--- src/rtl/fft_ctrl_pkg.sv ---
// Shared types for the FFT butterfly controller: FSM state encoding, LED step
// codes and the bundled datapath strobe word.
package fft_ctrl_pkg;

    // 5-bit so that SH_IMZ can live beyond the 4-bit LED code range
    typedef enum logic [4:0] {
        S_IDLE   = 5'd0,
        S_W1     = 5'd1,
        S_W2     = 5'd2,
        S_WAIT_B = 5'd3,
        S_LD_B   = 5'd4,
        S_C_REWB = 5'd5,
        S_C_IMY  = 5'd6,
        S_C_IMZ  = 5'd7,
        S_WAIT_A = 5'd8,
        S_LD_A   = 5'd9,
        S_C_REY  = 5'd10,
        S_C_REZ2 = 5'd11,
        S_C_REZ  = 5'd12,
        S_SH_REY = 5'd13,
        S_SH_IMY = 5'd14,
        S_SH_REZ = 5'd15,
        S_SH_IMZ = 5'd16
    } state_t;

    localparam logic [3:0] STEP_IDLE   = 4'd0;
    localparam logic [3:0] STEP_SH_REZ = 4'd15;
    localparam logic [3:0] STEP_SH_IMZ = 4'd15;

    typedef struct packed {
        logic       store_w;
        logic       store_b;
        logic       store_a;
        logic       calc_rewb;
        logic       calc_imy;
        logic       calc_imz;
        logic       calc_rey;
        logic       calc_rez2;
        logic       calc_rez;
        logic       display_rey;
        logic       display_imy;
        logic       display_rez;
        logic       display_imz;
        logic       clear;
        logic       busy;
        logic [3:0] step;
    } ctrl_t;

    localparam ctrl_t CTRL_NONE = '0;

    // LED code saturates at 15 so the last two result states share it
    function automatic logic [3:0] step_code(input state_t s);
        logic [4:0] code;
        code = s;
        if (code > 5'd15) begin
            return STEP_SH_IMZ;
        end
        return code[3:0];
    endfunction

endpackage

--- src/rtl/butterfly_controller_next_pulse_gen.sv ---
// Turns the asynchronous Next button into a one-cycle pulse per press.
// Optional debounce filter enabled by defining NEXT_DEBOUNCE_EN.
module next_pulse_gen #(
    parameter int unsigned SYNC_STAGES     = 2,
    parameter logic [19:0] DEBOUNCE_CYCLES = 20'd500000
) (
    input  logic Clock,
    input  logic nReset,
    input  logic next_i,
    output logic next_pulse_o
);

    // Reset to 1 so a button already held at reset release is not a press
    logic [SYNC_STAGES-1:0] sync_q;
    logic                   sync_lvl;
    logic                   level;
    logic                   prev_q;

    always_ff @(posedge Clock or negedge nReset) begin
        if (!nReset) begin
            sync_q <= '1;
        end else begin
            sync_q <= {sync_q[SYNC_STAGES-2:0], next_i};
        end
    end

    assign sync_lvl = sync_q[SYNC_STAGES-1];

`ifdef NEXT_DEBOUNCE_EN
    localparam logic [19:0] DEB_RELOAD = DEBOUNCE_CYCLES - 20'd1;

    logic [19:0] cnt_q, cnt_d;
    logic        level_q, level_d;

    always_comb begin
        cnt_d   = cnt_q;
        level_d = level_q;
        if (sync_lvl == level_q) begin
            cnt_d = DEB_RELOAD;
        end else if (cnt_q == 20'd0) begin
            level_d = sync_lvl;
            cnt_d   = DEB_RELOAD;
        end else begin
            cnt_d = cnt_q - 20'd1;
        end
    end

    always_ff @(posedge Clock or negedge nReset) begin
        if (!nReset) begin
            cnt_q   <= DEB_RELOAD;
            level_q <= 1'b1;
        end else begin
            cnt_q   <= cnt_d;
            level_q <= level_d;
        end
    end

    assign level = level_q;
`else
    logic unused_debounce;
    assign unused_debounce = ^DEBOUNCE_CYCLES;
    assign level           = sync_lvl;
`endif

    always_ff @(posedge Clock or negedge nReset) begin
        if (!nReset) begin
            prev_q <= 1'b1;
        end else begin
            prev_q <= level;
        end
    end

    assign next_pulse_o = level & ~prev_q;

endmodule

--- src/rtl/butterfly_controller.sv ---
// Moore FSM sequencing the FFT butterfly datapath from a single Next button.
// Define NEXT_DEBOUNCE_EN to add the debounce filter in next_pulse_gen.
//
// state    | meaning
// IDLE     | after reset, datapath result cleared, wait for press
// W1, W2   | load twiddle index, then latch synchronous ROM data
// WAIT_B   | wait for press to load B
// LD_B     | latch B
// C_REWB   | compute Re(W*B)
// C_IMY    | compute Im(Y)
// C_IMZ    | compute Im(Z)
// WAIT_A   | wait for press to load A
// LD_A     | latch A
// C_REY    | compute Re(Y)
// C_REZ2   | first half of Re(Z)
// C_REZ    | finish Re(Z)
// SH_REY.. | show ReY, ImY, ReZ, ImZ, one per press
// SH_IMZ   | last result; next press starts a new butterfly (twiddle kept)
module butterfly_controller
    import fft_ctrl_pkg::*;
#(
    parameter int unsigned SYNC_STAGES     = 2,
    parameter logic [19:0] DEBOUNCE_CYCLES = 20'd500000
) (
    input  logic       Clock,
    input  logic       nReset,
    input  logic       Next,
    output logic       store_W,
    output logic       store_B,
    output logic       store_A,
    output logic       calc_ReWB,
    output logic       calc_ImY,
    output logic       calc_ImZ,
    output logic       calc_ReY,
    output logic       calc_ReZ2,
    output logic       calc_ReZ,
    output logic       display_ReY,
    output logic       display_ImY,
    output logic       display_ReZ,
    output logic       display_ImZ,
    output logic       clear,
    output logic       busy,
    output logic [3:0] step
);

    logic   next_pulse;
    state_t state_q, state_d;
    ctrl_t  ctrl;

    next_pulse_gen #(
        .SYNC_STAGES     (SYNC_STAGES),
        .DEBOUNCE_CYCLES (DEBOUNCE_CYCLES)
    ) u_next_pulse_gen (
        .Clock        (Clock),
        .nReset       (nReset),
        .next_i       (Next),
        .next_pulse_o (next_pulse)
    );

    always_ff @(posedge Clock or negedge nReset) begin
        if (!nReset) begin
            state_q <= S_IDLE;
        end else begin
            state_q <= state_d;
        end
    end

    always_comb begin
        state_d   = state_q;
        ctrl      = CTRL_NONE;
        ctrl.step = step_code(state_q);
        case (state_q)
            S_IDLE: begin
                ctrl.clear = 1'b1;
                if (next_pulse) state_d = S_W1;
            end
            S_W1: begin
                ctrl.store_w = 1'b1;
                ctrl.busy    = 1'b1;
                state_d      = S_W2;
            end
            S_W2: begin
                ctrl.store_w = 1'b1;
                ctrl.busy    = 1'b1;
                state_d      = S_WAIT_B;
            end
            S_WAIT_B: begin
                if (next_pulse) state_d = S_LD_B;
            end
            S_LD_B: begin
                ctrl.store_b = 1'b1;
                ctrl.busy    = 1'b1;
                state_d      = S_C_REWB;
            end
            S_C_REWB: begin
                ctrl.calc_rewb = 1'b1;
                ctrl.busy      = 1'b1;
                state_d        = S_C_IMY;
            end
            S_C_IMY: begin
                ctrl.calc_imy = 1'b1;
                ctrl.busy     = 1'b1;
                state_d       = S_C_IMZ;
            end
            S_C_IMZ: begin
                ctrl.calc_imz = 1'b1;
                ctrl.busy     = 1'b1;
                state_d       = S_WAIT_A;
            end
            S_WAIT_A: begin
                if (next_pulse) state_d = S_LD_A;
            end
            S_LD_A: begin
                ctrl.store_a = 1'b1;
                ctrl.busy    = 1'b1;
                state_d      = S_C_REY;
            end
            S_C_REY: begin
                ctrl.calc_rey = 1'b1;
                ctrl.busy     = 1'b1;
                state_d       = S_C_REZ2;
            end
            S_C_REZ2: begin
                ctrl.calc_rez2 = 1'b1;
                ctrl.busy      = 1'b1;
                state_d        = S_C_REZ;
            end
            S_C_REZ: begin
                ctrl.calc_rez = 1'b1;
                ctrl.busy     = 1'b1;
                state_d       = S_SH_REY;
            end
            S_SH_REY: begin
                ctrl.display_rey = 1'b1;
                if (next_pulse) state_d = S_SH_IMY;
            end
            S_SH_IMY: begin
                ctrl.display_imy = 1'b1;
                if (next_pulse) state_d = S_SH_REZ;
            end
            S_SH_REZ: begin
                ctrl.display_rez = 1'b1;
                ctrl.step        = STEP_SH_REZ;
                if (next_pulse) state_d = S_SH_IMZ;
            end
            S_SH_IMZ: begin
                ctrl.display_imz = 1'b1;
                ctrl.step        = STEP_SH_IMZ;
                if (next_pulse) state_d = S_WAIT_B;
            end
            default: begin
                ctrl.step = STEP_IDLE;
                state_d   = S_IDLE;
            end
        endcase
    end

    assign store_W     = ctrl.store_w;
    assign store_B     = ctrl.store_b;
    assign store_A     = ctrl.store_a;
    assign calc_ReWB   = ctrl.calc_rewb;
    assign calc_ImY    = ctrl.calc_imy;
    assign calc_ImZ    = ctrl.calc_imz;
    assign calc_ReY    = ctrl.calc_rey;
    assign calc_ReZ2   = ctrl.calc_rez2;
    assign calc_ReZ    = ctrl.calc_rez;
    assign display_ReY = ctrl.display_rey;
    assign display_ImY = ctrl.display_imy;
    assign display_ReZ = ctrl.display_rez;
    assign display_ImZ = ctrl.display_imz;
    assign clear       = ctrl.clear;
    assign busy        = ctrl.busy;
    assign step        = ctrl.step;

endmodule

--- config.mk ---
export PLATFORM = ihp-sg13g2
export DESIGN_NAME = butterfly_controller
export DESIGN_NICKNAME = d
export VERILOG_FILES = /design/src/rtl/fft_ctrl_pkg.sv /design/src/rtl/butterfly_controller_next_pulse_gen.sv /design/src/rtl/butterfly_controller.sv
export SDC_FILE = /design/constraint.sdc
export NUM_CORES = 1
export LEC_CHECK = 0
export ABC_AREA = 1
export BUFFER_PORTS_ARGS = -buffer_cell sg13g2_buf_2
export CAP_MARGIN = 0
export CORE_AREA = 20 20 83 86
export DETAILED_ROUTE_END_ITERATION = 10
export DIE_AREA = 0 0 103 106
export SLEW_MARGIN = 20
export SYNTH_ARGS = -nofsm -noshare
export SYNTH_HDL_FRONTEND = slang
export SYNTH_SLANG_ARGS = --single-unit
--- constraint.sdc ---
create_clock -name Clock -period 1.58 [get_ports Clock]
set_input_delay 0.395 -clock Clock [delete_from_list [all_inputs] [get_ports Clock]]
set_output_delay 0.395 -clock Clock [all_outputs]
set_load 0.03 [all_outputs]
==> results.toml, run 1 <==
[run_status]
status = "complete, no violations"

[hold_path]
hp-class = "reg2reg"

[sta]
fin_tns_setup_ns = 0
fmax_mhz = 672.8
tightest_slew_ns = 0.1917
rsz0062_at_grt = "no"
drv_slew = 0
drv_fanout = 0
hold_violations = 0
fin_crit_ns = 1.486
finalSetupViolations = 0
final.period_utilization_pct = 94.08
fin_worst_skew_ns = 0.002820
maxSlewHeadroom_pct = 92.35

[detailed_routing]
via_per_inst = 5.426
num_vias = 700
drt-total-wl_um = 2440
wl_per_cell_um = 18.91
ant_nets = 0
dr.pass1.iters = 4
drt_iter0_markers = 43
drc = 0

[finish]
antenna_cells = 0
area_growth_pct = 20.66
nFillCells = 250
mostFrequentLayoutCells = "buf_2, nand2_1, nor2_1"
layout_commonest_cell = "buf_2"
num-nets-final = 134
drive_above_1_share_pct = 31.01
fin_cells = 129

[critical_path]
critPathArrivalTime_ns = 1.09
path_max_fanout = 6
cp-end-kind = "output pin"
crit_required_ns = 1.18
critPathLaunchType = "register"
path_class = "reg2out"

[die]
taps = 0
initial_core_util_pct = 30.72
pin_count = 22
core_sq_um = 3774
rows = 16
die_height_um = 106
die_w_um = 103
dieArea_sq_um = 10920

[pwr]
p_leak_nw = 155.1
p_total_mw = 1.226
p_sw_mw = 0.5820
pwr-share-comb_pct = 59.9
p_int_mw = 0.6440
power_switching_share_pct = 47.46
peakVddDrop_uv = 6113
power.density_nw_per_um2 = 876.5
power_frac_seq_pct = 33.9
power_frac_clock_pct = 6.2

[grt]
overflow = 0
grt_pass1_wl_um = 3938
grt_pass1_vias = 732
grt_max_degree = 9
track_usage_pct = 3.179
antenna_found_initial = 0

[flow_run]
max_cap_viol_count = 0

[clock_tree]
clock-sinks = 8
cts_tree = "built"
clkLatencyLatePin_ns = 0.15
cts_buffers = 3
path_clk_slew_ns = 0.04
cts_root_buffer = "buf_2"
htree_levels = 1
hold_buffers = 0
cts_buffer_depth = 2

[logic_synthesis]
synth_seq_cells = 8
syn_inst = 101
synthesis.area_sq_um = 1159
syn-num-nets = 104
synth_warnings = 1
synth_area_per_cell_sq_um = 11.48
ys_types = 18
ys_seq_area_share_pct = 33.80

[place]
hpwlAfterDp_um = 2034
port_buffers = 21
place_inst = 123
globalplace.congestion = 0.5036
[sequential cells by signal (all words and copies together), names as in the netlist]
signal,cells
u_next_pulse_gen.prev_q,1
state_q,5
u_next_pulse_gen.sync_q,2
[routing by layer]
layer | vias up | global-route usage (%) | wire, um | share of wire [%]
Metal4 | 0 | 0 | 5 | 0.20
Metal1 | 380 | - | - | -
Metal3 | 2 | 5.563 | 1215 | 50
Metal5 | - | 0 | 0 | 0
Metal2 | 318 | 7.402 | 1219 | 50
[cells by family (layout without fill, tap and decap cells)]
kind of cell           count (synthesis)  in the layout  synth area share (%)
buffers and inverters                 19             47                 11.58
AOI/OAI and AO/OA                      8              8                 6.260
and+or+nand+nor                       66             66                 48.36
DFF                                    8              8                 33.80
[area by class of cell]
type,instances,area [sq um],area share (%)
clock buffers,3,27.22,1.946
inverters,18,110.7,7.912
multi-input cells,74,636.9,45.53
flip-flops and latches,8,395.5,28.28
repair buffers,26,228.6,16.34
[synthesized netlist by cell type]
cell | count | area, sq um
nand3_1 | 10 | 90.72
inv_4 | 2 | 21.77
and2_1 | 1 | 9.072
inv_1 | 15 | 81.65
nand2_2 | 4 | 43.55
inv_2 | 1 | 7.258
o21ai_1 | 8 | 72.58
nand4_1 | 2 | 21.77
nor2_2 | 3 | 32.66
buf_8 | 1 | 23.59
nand2_1 | 22 | 159.7
nor3_1 | 3 | 27.22
nor3_2 | 1 | 16.33
nand2b_1 | 2 | 18.14
nor2_1 | 16 | 116.1
nor4_1 | 1 | 10.89
nand2b_2 | 1 | 14.52
dfrbpq_1 | 8 | 391.9
[power groups by stage]
| stage | sequential, mW | clock (mW) | combinational [mW] |
|---|---|---|---|
| 2_1_floorplan | 0.401 | 0 | 0.521 |
| 3_3_place_gp | 0.413 | 0 | 0.719 |
| 3_5_place_dp | 0.414 | 0 | 0.719 |
| 4_1_cts | 0.410 | 0.0781 | 0.726 |
| 5_1_grt | 0.422 | 0.0862 | 0.809 |
| 6_report | 0.416 | 0.0762 | 0.734 |
[final timing paths]
check | cells after the start | to | from | slack [ns]
worst max-delay path | 7 | busy | state_q[1] | 0.09
min in group asynchronous | 1 | state_q[4] | nReset | 0.49
worst min register to register | 0 | u_next_pulse_gen.sync_q[1] | u_next_pulse_gen.sync_q[0] | 0.21
max in group asynchronous | 1 | u_next_pulse_gen.prev_q | nReset | 1.07
worst min-delay path | 0 | u_next_pulse_gen.sync_q[1] | u_next_pulse_gen.sync_q[0] | 0.21
worst max register to register | 9 | state_q[2] | state_q[2] | 0.51
[through the flow]
| stage | utilization (%) | setup WS, ns | area [sq um] | hold slack, ns |
|---|---|---|---|---|
| floorplan | - | 0.2550 | 1159 | 0.1836 |
| finish | 37.07 | 0.09357 | 1399 | 0.2119 |
| global placement | 35.53 | 0.2377 | 1341 | 0.1901 |
| global route | 37.07 | 0.007954 | 1399 | 0.2215 |
| detailed placement | 35.53 | 0.1629 | 1341 | 0.1903 |
| CTS | 36.30 | 0.02432 | 1370 | 0.2136 |
[timing repair]
action	CTS	global route
setup buffers	0	3
resized for setup	1	3
endpoints found under the setup margin	1	3
pin swaps	0	1
[critical path, cell delays in order (launching register included)]
cell	delay [ns]
dfrbpq_1	0.23
nor2_2	0.10
inv_1	0.10
nand3_1	0.08
inv_1	0.05
nor4_1	0.16
nand2_1	0.10
buf_2	0.13
Power figures use the tool's default switching activity.
==> run 2: changes to the inputs <==
Settings changed: PLACE_DENSITY from default to 0.57.
==> results.toml, run 2 (synthesis gave the netlist of run 1 again) <==
[run_status]
status = "complete, no violations"

[place]
dpl_cell_area_sq_um = 1348
hpwlAfterDp_um = 2075
globalplace.congestion = 0.5242
port_buffers = 21
place_ws_ns = 0.2584
place_inst = 124

[grt]
overflow = 0
grt_pass1_wl_um = 4096
track_usage_pct = 3.323
grt_max_degree = 9
grt_pass1_vias = 744
antenna_found_initial = 0

[sta]
fin_worst_skew_ns = 0.003328
holdWs_ns = 0.1921
drv_fanout = 0
maxSlewHeadroom_pct = 91.96
final.period_utilization_pct = 92.17
rsz0062_at_grt = "yes"
tightest_slew_ns = 0.2016
drv_slew = 0
finalSetupViolations = 0
setup_slack_ns = 0.1237
hold_violations = 0
fin_crit_ns = 1.456
fmax_mhz = 686.7
fin_tns_setup_ns = 0

[detailed_routing]
route.metal4.wl_um = 11
drt_iter0_markers = 53
drc = 0
drt-total-wl_um = 2515
wl_per_cell_um = 19.35
via_per_inst = 5.392
wl_metal3_um = 1295
metal2_length_um = 1208
ant_nets = 0
num_vias = 701
dr.pass1.iters = 4

[finish]
area_growth_pct = 20.97
num-nets-final = 135
layout_commonest_cell = "buf_2"
drive_above_1_share_pct = 30.00
largestRegisters = "state_q: 5 flops, u_next_pulse_gen.sync_q: 2 flops, u_next_pulse_gen.prev_q: 1 flops"
fin_cells = 130
mostFrequentLayoutCells = "buf_2, nand2_1, nor2_1"
top_register = "state_q"
regArea_sq_um = 395.5
multiInputGateArea_sq_um = 633.2
design_area_sq_um = 1403
final_core_util_pct = 37.16
largest_reg_flops = 5
nFillCells = 268
antenna_cells = 0

[clock_tree]
cts_root_buffer = "buf_2"
cts_tree = "built"
cts_buffer_depth = 2
clkLatencyLatePin_ns = 0.15
hold_buffers = 0
cts_buffers = 3
htree_levels = 1
clock-sinks = 8
path_clk_slew_ns = 0.05

[die]
die_w_um = 103
pin_count = 22
dieArea_sq_um = 10920
core_sq_um = 3774
rows = 16
initial_core_util_pct = 30.72
die_height_um = 106
taps = 0

[critical_path]
path_cells = "nand2_1 -> inv_1 -> nand2_1 -> inv_1 -> nor2_1 -> o21ai_1 -> buf_2"
crit_slowest_cell = "dfrbpq_1"
path_max_fanout = 6
crit_required_ns = 1.18
critPathLaunchType = "register"
path_class = "reg2out"
cp-end-kind = "output pin"
worst-path-buf-inv = 3
critPathArrivalTime_ns = 1.06
slowest_delay_ns = 0.25
critPathTopFamily = "buffers and inverters"

[hold_path]
hp-class = "reg2reg"

[pwr]
peakVddDrop_uv = 9510
p_total_mw = 1.231
power.density_nw_per_um2 = 877.9
p_sw_mw = 0.5877
p_leak_nw = 151.1
power_frac_clock_pct = 6.5
pwr-share-comb_pct = 59.9
power_switching_share_pct = 47.73
power_frac_seq_pct = 33.6
p_int_mw = 0.6434

[flow_run]
max_cap_viol_count = 0
## run 2: cell count changes in the layout (fill, tap and decap cells not counted)
cell / before / now
buf_2: 25 / 24
buf_1: 4 / 6
nand2_2: 5 / 4
inv_2: 1 / 2
inv_1: 15 / 14
nand2_1: 21 / 22
## run 2: layout make-up
type | instances | share of cell area, %
multi-input cells | 74 | 45.15
repair buffers | 27 | 16.69
inverters | 18 | 8.021
clock buffers | 3 | 1.940
flip-flops and latches | 8 | 28.20
## run 2: power groups by stage
stage	clock network, mW	registers [mW]	logic [mW]
after floorplan	0	0.401	0.521
after global placement	0	0.412	0.725
after detailed placement	0	0.415	0.722
after CTS	0.0811	0.411	0.728
after global routing	0.0888	0.422	0.825
final	0.0796	0.414	0.738
## run 2: timing repair
action | 4_1_cts | 5_1_grt
setup buffers | 0 | 3
resized for setup | 0 | 3
endpoints found under the setup margin | 0 | 3
hold endpoints to repair | 0 | 0
## run 2: path summary, 6_finish.rpt
path                                            startpoint                          to  slack (ns)  depth (start not counted)
worst max register to register                  state_q[2]                  state_q[0]        0.48                          9
worst min-delay path            u_next_pulse_gen.sync_q[0]  u_next_pulse_gen.sync_q[1]        0.19                          0
min in group asynchronous                           nReset                  state_q[4]        0.49                          1
worst max-delay path                            state_q[1]                     step[0]        0.12                          7
worst min register to register  u_next_pulse_gen.sync_q[0]  u_next_pulse_gen.sync_q[1]        0.19                          0
max in group asynchronous                           nReset  u_next_pulse_gen.sync_q[0]        1.07                          1
## run 2: worst register-to-register path: stages (launching register included)
cell and delay [ns]:
dfrbpq_1 0.27, nand2_2 0.11, nor2_2 0.10, nand2_2 0.07
o21ai_1 0.10, inv_1 0.08, nand2_2 0.08, nand2_2 0.08
nand2_1 0.04, nand2_1 0.06
## run 2: per-layer routing
metal	global-route usage, %	part of all wire (%)	vias to the layer above
Metal3	6.122	51	3
Metal4	0	0.44	0
Metal2	7.310	48	314
Metal5	0	0	-
Metal1	-	-	384
==> run 3: changes to the inputs <==
Settings changed: CORE_AREA 20 20 83 86 to default, CORE_MARGIN from default to 20, CORE_UTILIZATION from default to 23, DIE_AREA 0 0 103 106 to default, PLACE_DENSITY 0.57 to 0.48, REMOVE_ABC_BUFFERS from default to 1.
Clock period 1.58 ns to 1.37 ns, I/O delays scaled along.
==> results.toml, run 3 (synthesis gave the netlist of run 1 again) <==
[sta]
final.period_utilization_pct = 98.52
fmax_mhz = 740.9
maxSlewHeadroom_pct = 91.28
fin_worst_skew_ns = 0.002206
drv_fanout = 0
rsz0062_at_grt = "yes"
fin_tns_setup_ns = 0
tightest_slew_ns = 0.2186
fin_crit_ns = 1.350
hold_violations = 0
drv_slew = 0
holdWs_ns = 0.2022
finalSetupViolations = 0

[clock_tree]
path_clk_slew_ns = 0.04
cts_buffer_depth = 2
clkLatencyLatePin_ns = 0.16
cts_tree = "built"
clock-sinks = 8
hold_buffers = 0
htree_levels = 1
cts_root_buffer = "buf_4"
cts_buffers = 3

[detailed_routing]
drt-total-wl_um = 2936
ant_nets = 0
wl_per_cell_um = 19.84
drt_iter0_markers = 36
num_vias = 789
via_per_inst = 5.331
dr.pass1.iters = 4
drc = 0

[pwr]
peakVddDrop_uv = 10850
power.density_nw_per_um2 = 1006
p_leak_nw = 204.3

[place]
port_buffers = 21
hpwlAfterDp_um = 2263
globalplace.congestion = 0.4943

[grt]
track_usage_pct = 3.163
antenna_found_initial = 0
overflow = 0
grt_pass1_vias = 746
grt_pass1_wl_um = 4356
grt_max_degree = 9

[critical_path]
critPathArrivalTime_ns = 1.01
path_max_fanout = 7
critPathLaunchType = "register"
worst-path-buf-inv = 3
cp-end-kind = "output pin"
r2r_slack_ns = 0.21
crit_required_ns = 1.03
critPathTopFamily = "simple AND/OR/NAND/NOR gates"
rr_worst_depth = 11
slowest_delay_ns = 0.22
rr_startpoint = "state_q[1]"
crit_slowest_cell = "dfrbpq_2"
path_class = "reg2out"
path_cells = "buf_1 -> nor3_2 -> nand3_1 -> inv_1 -> nor4_1 -> nand2_1 -> buf_4"
rr_endpoint = "state_q[0]"

[finish]
drive_above_1_share_pct = 35.14
num-nets-final = 153
nFillCells = 355
multiInputGateArea_sq_um = 651.4
layout_commonest_cell = "buf_2"
largest_reg_flops = 5
mostFrequentLayoutCells = "buf_2, buf_1, nand2_1"
antenna_cells = 0
largestRegisters = "state_q: 5 flops, u_next_pulse_gen.sync_q: 2 flops, u_next_pulse_gen.prev_q: 1 flops"
regArea_sq_um = 401.0
area_growth_pct = 37.25
top_register = "state_q"

[die]
die_w_um = 111
taps = 0
pin_count = 22
core_sq_um = 4801
initial_core_util_pct = 24.15
rows = 18
die_height_um = 111
dieArea_sq_um = 12320

[hold_path]
hp-class = "reg2reg"
hold_path_end = "u_next_pulse_gen.sync_q[1]"
hold_depth = 0
hp-start = "u_next_pulse_gen.sync_q[0]"

[flow_run]
max_cap_viol_count = 0

[run_status]
status = "complete, no violations"
[run 3: worst register-to-register path: stages (launching register included)]
cell and delay (ns):
dfrbpq_2 0.22, nor2_2 0.09, buf_2 0.09, buf_1 0.09, buf_1 0.10, nand3_1 0.12, nand2_1 0.06, nor2_1 0.04
nand2_2 0.06, nand2_2 0.08, nand2_1 0.05, nand2_1 0.05
[run 3: worst max-delay path by stage]
| stage | end | depth (start not counted) | from |
|---|---|---|---|
| floorplan | busy | 5 | state_q[4] |
| global placement | busy | 7 | state_q[4] |
| detailed placement | step[1] | 7 | state_q[0] |
| CTS | busy | 7 | state_q[4] |
| global route | busy | 7 | state_q[4] |
| finish | busy | 7 | state_q[2] |
[run 3: where the power goes]
group	internal [mW]	switching (mW)
Combinational	0.369	0.616
Clock	0.0800	0.0526
Sequential	0.419	0.0645
Total	0.868	0.733
[run 3: cell type report]
class                      count  area share, %
clock buffer                   3          2.737
multi-input combinational     74          40.93
sequential                     8          25.20
inverter                      18          7.526
timing repair buffer          45          23.60
[run 3: layer usage]
| metal | GRT usage, % | wire [um] | up-vias |
|---|---|---|---|
| Metal5 | 0 | 6 | - |
| Metal4 | 0 | 58 | 2 |
| Metal3 | 5.754 | 1408 | 13 |
| Metal2 | 7.036 | 1463 | 358 |
| Metal1 | - | - | 416 |
[run 3: what timing repair did]
action	4_1_cts	5_1_grt
setup endpoints to repair	5	5
resized for setup	8	8
pin swaps	2	7
setup buffers	4	13
[run 3: through the flow]
stage | setup WS, ns | power [mW] | instance area (sq um) | std cells | utilization (%)
6_report | 0.02022 | 1.601 | 1591 | 148 | 33.14
5_1_grt | -0.04546 | 1.717 | 1591 | 148 | 33.14
4_1_cts | 0.007736 | 1.527 | 1473 | 135 | 30.69
3_5_place_dp | 0.08733 | 1.332 | 1379 | 128 | 28.72
3_3_place_gp | 0.08270 | 1.340 | 1379 | 128 | 28.72
2_1_floorplan | 0.06348 | 1.061 | 1136 | 100 | -
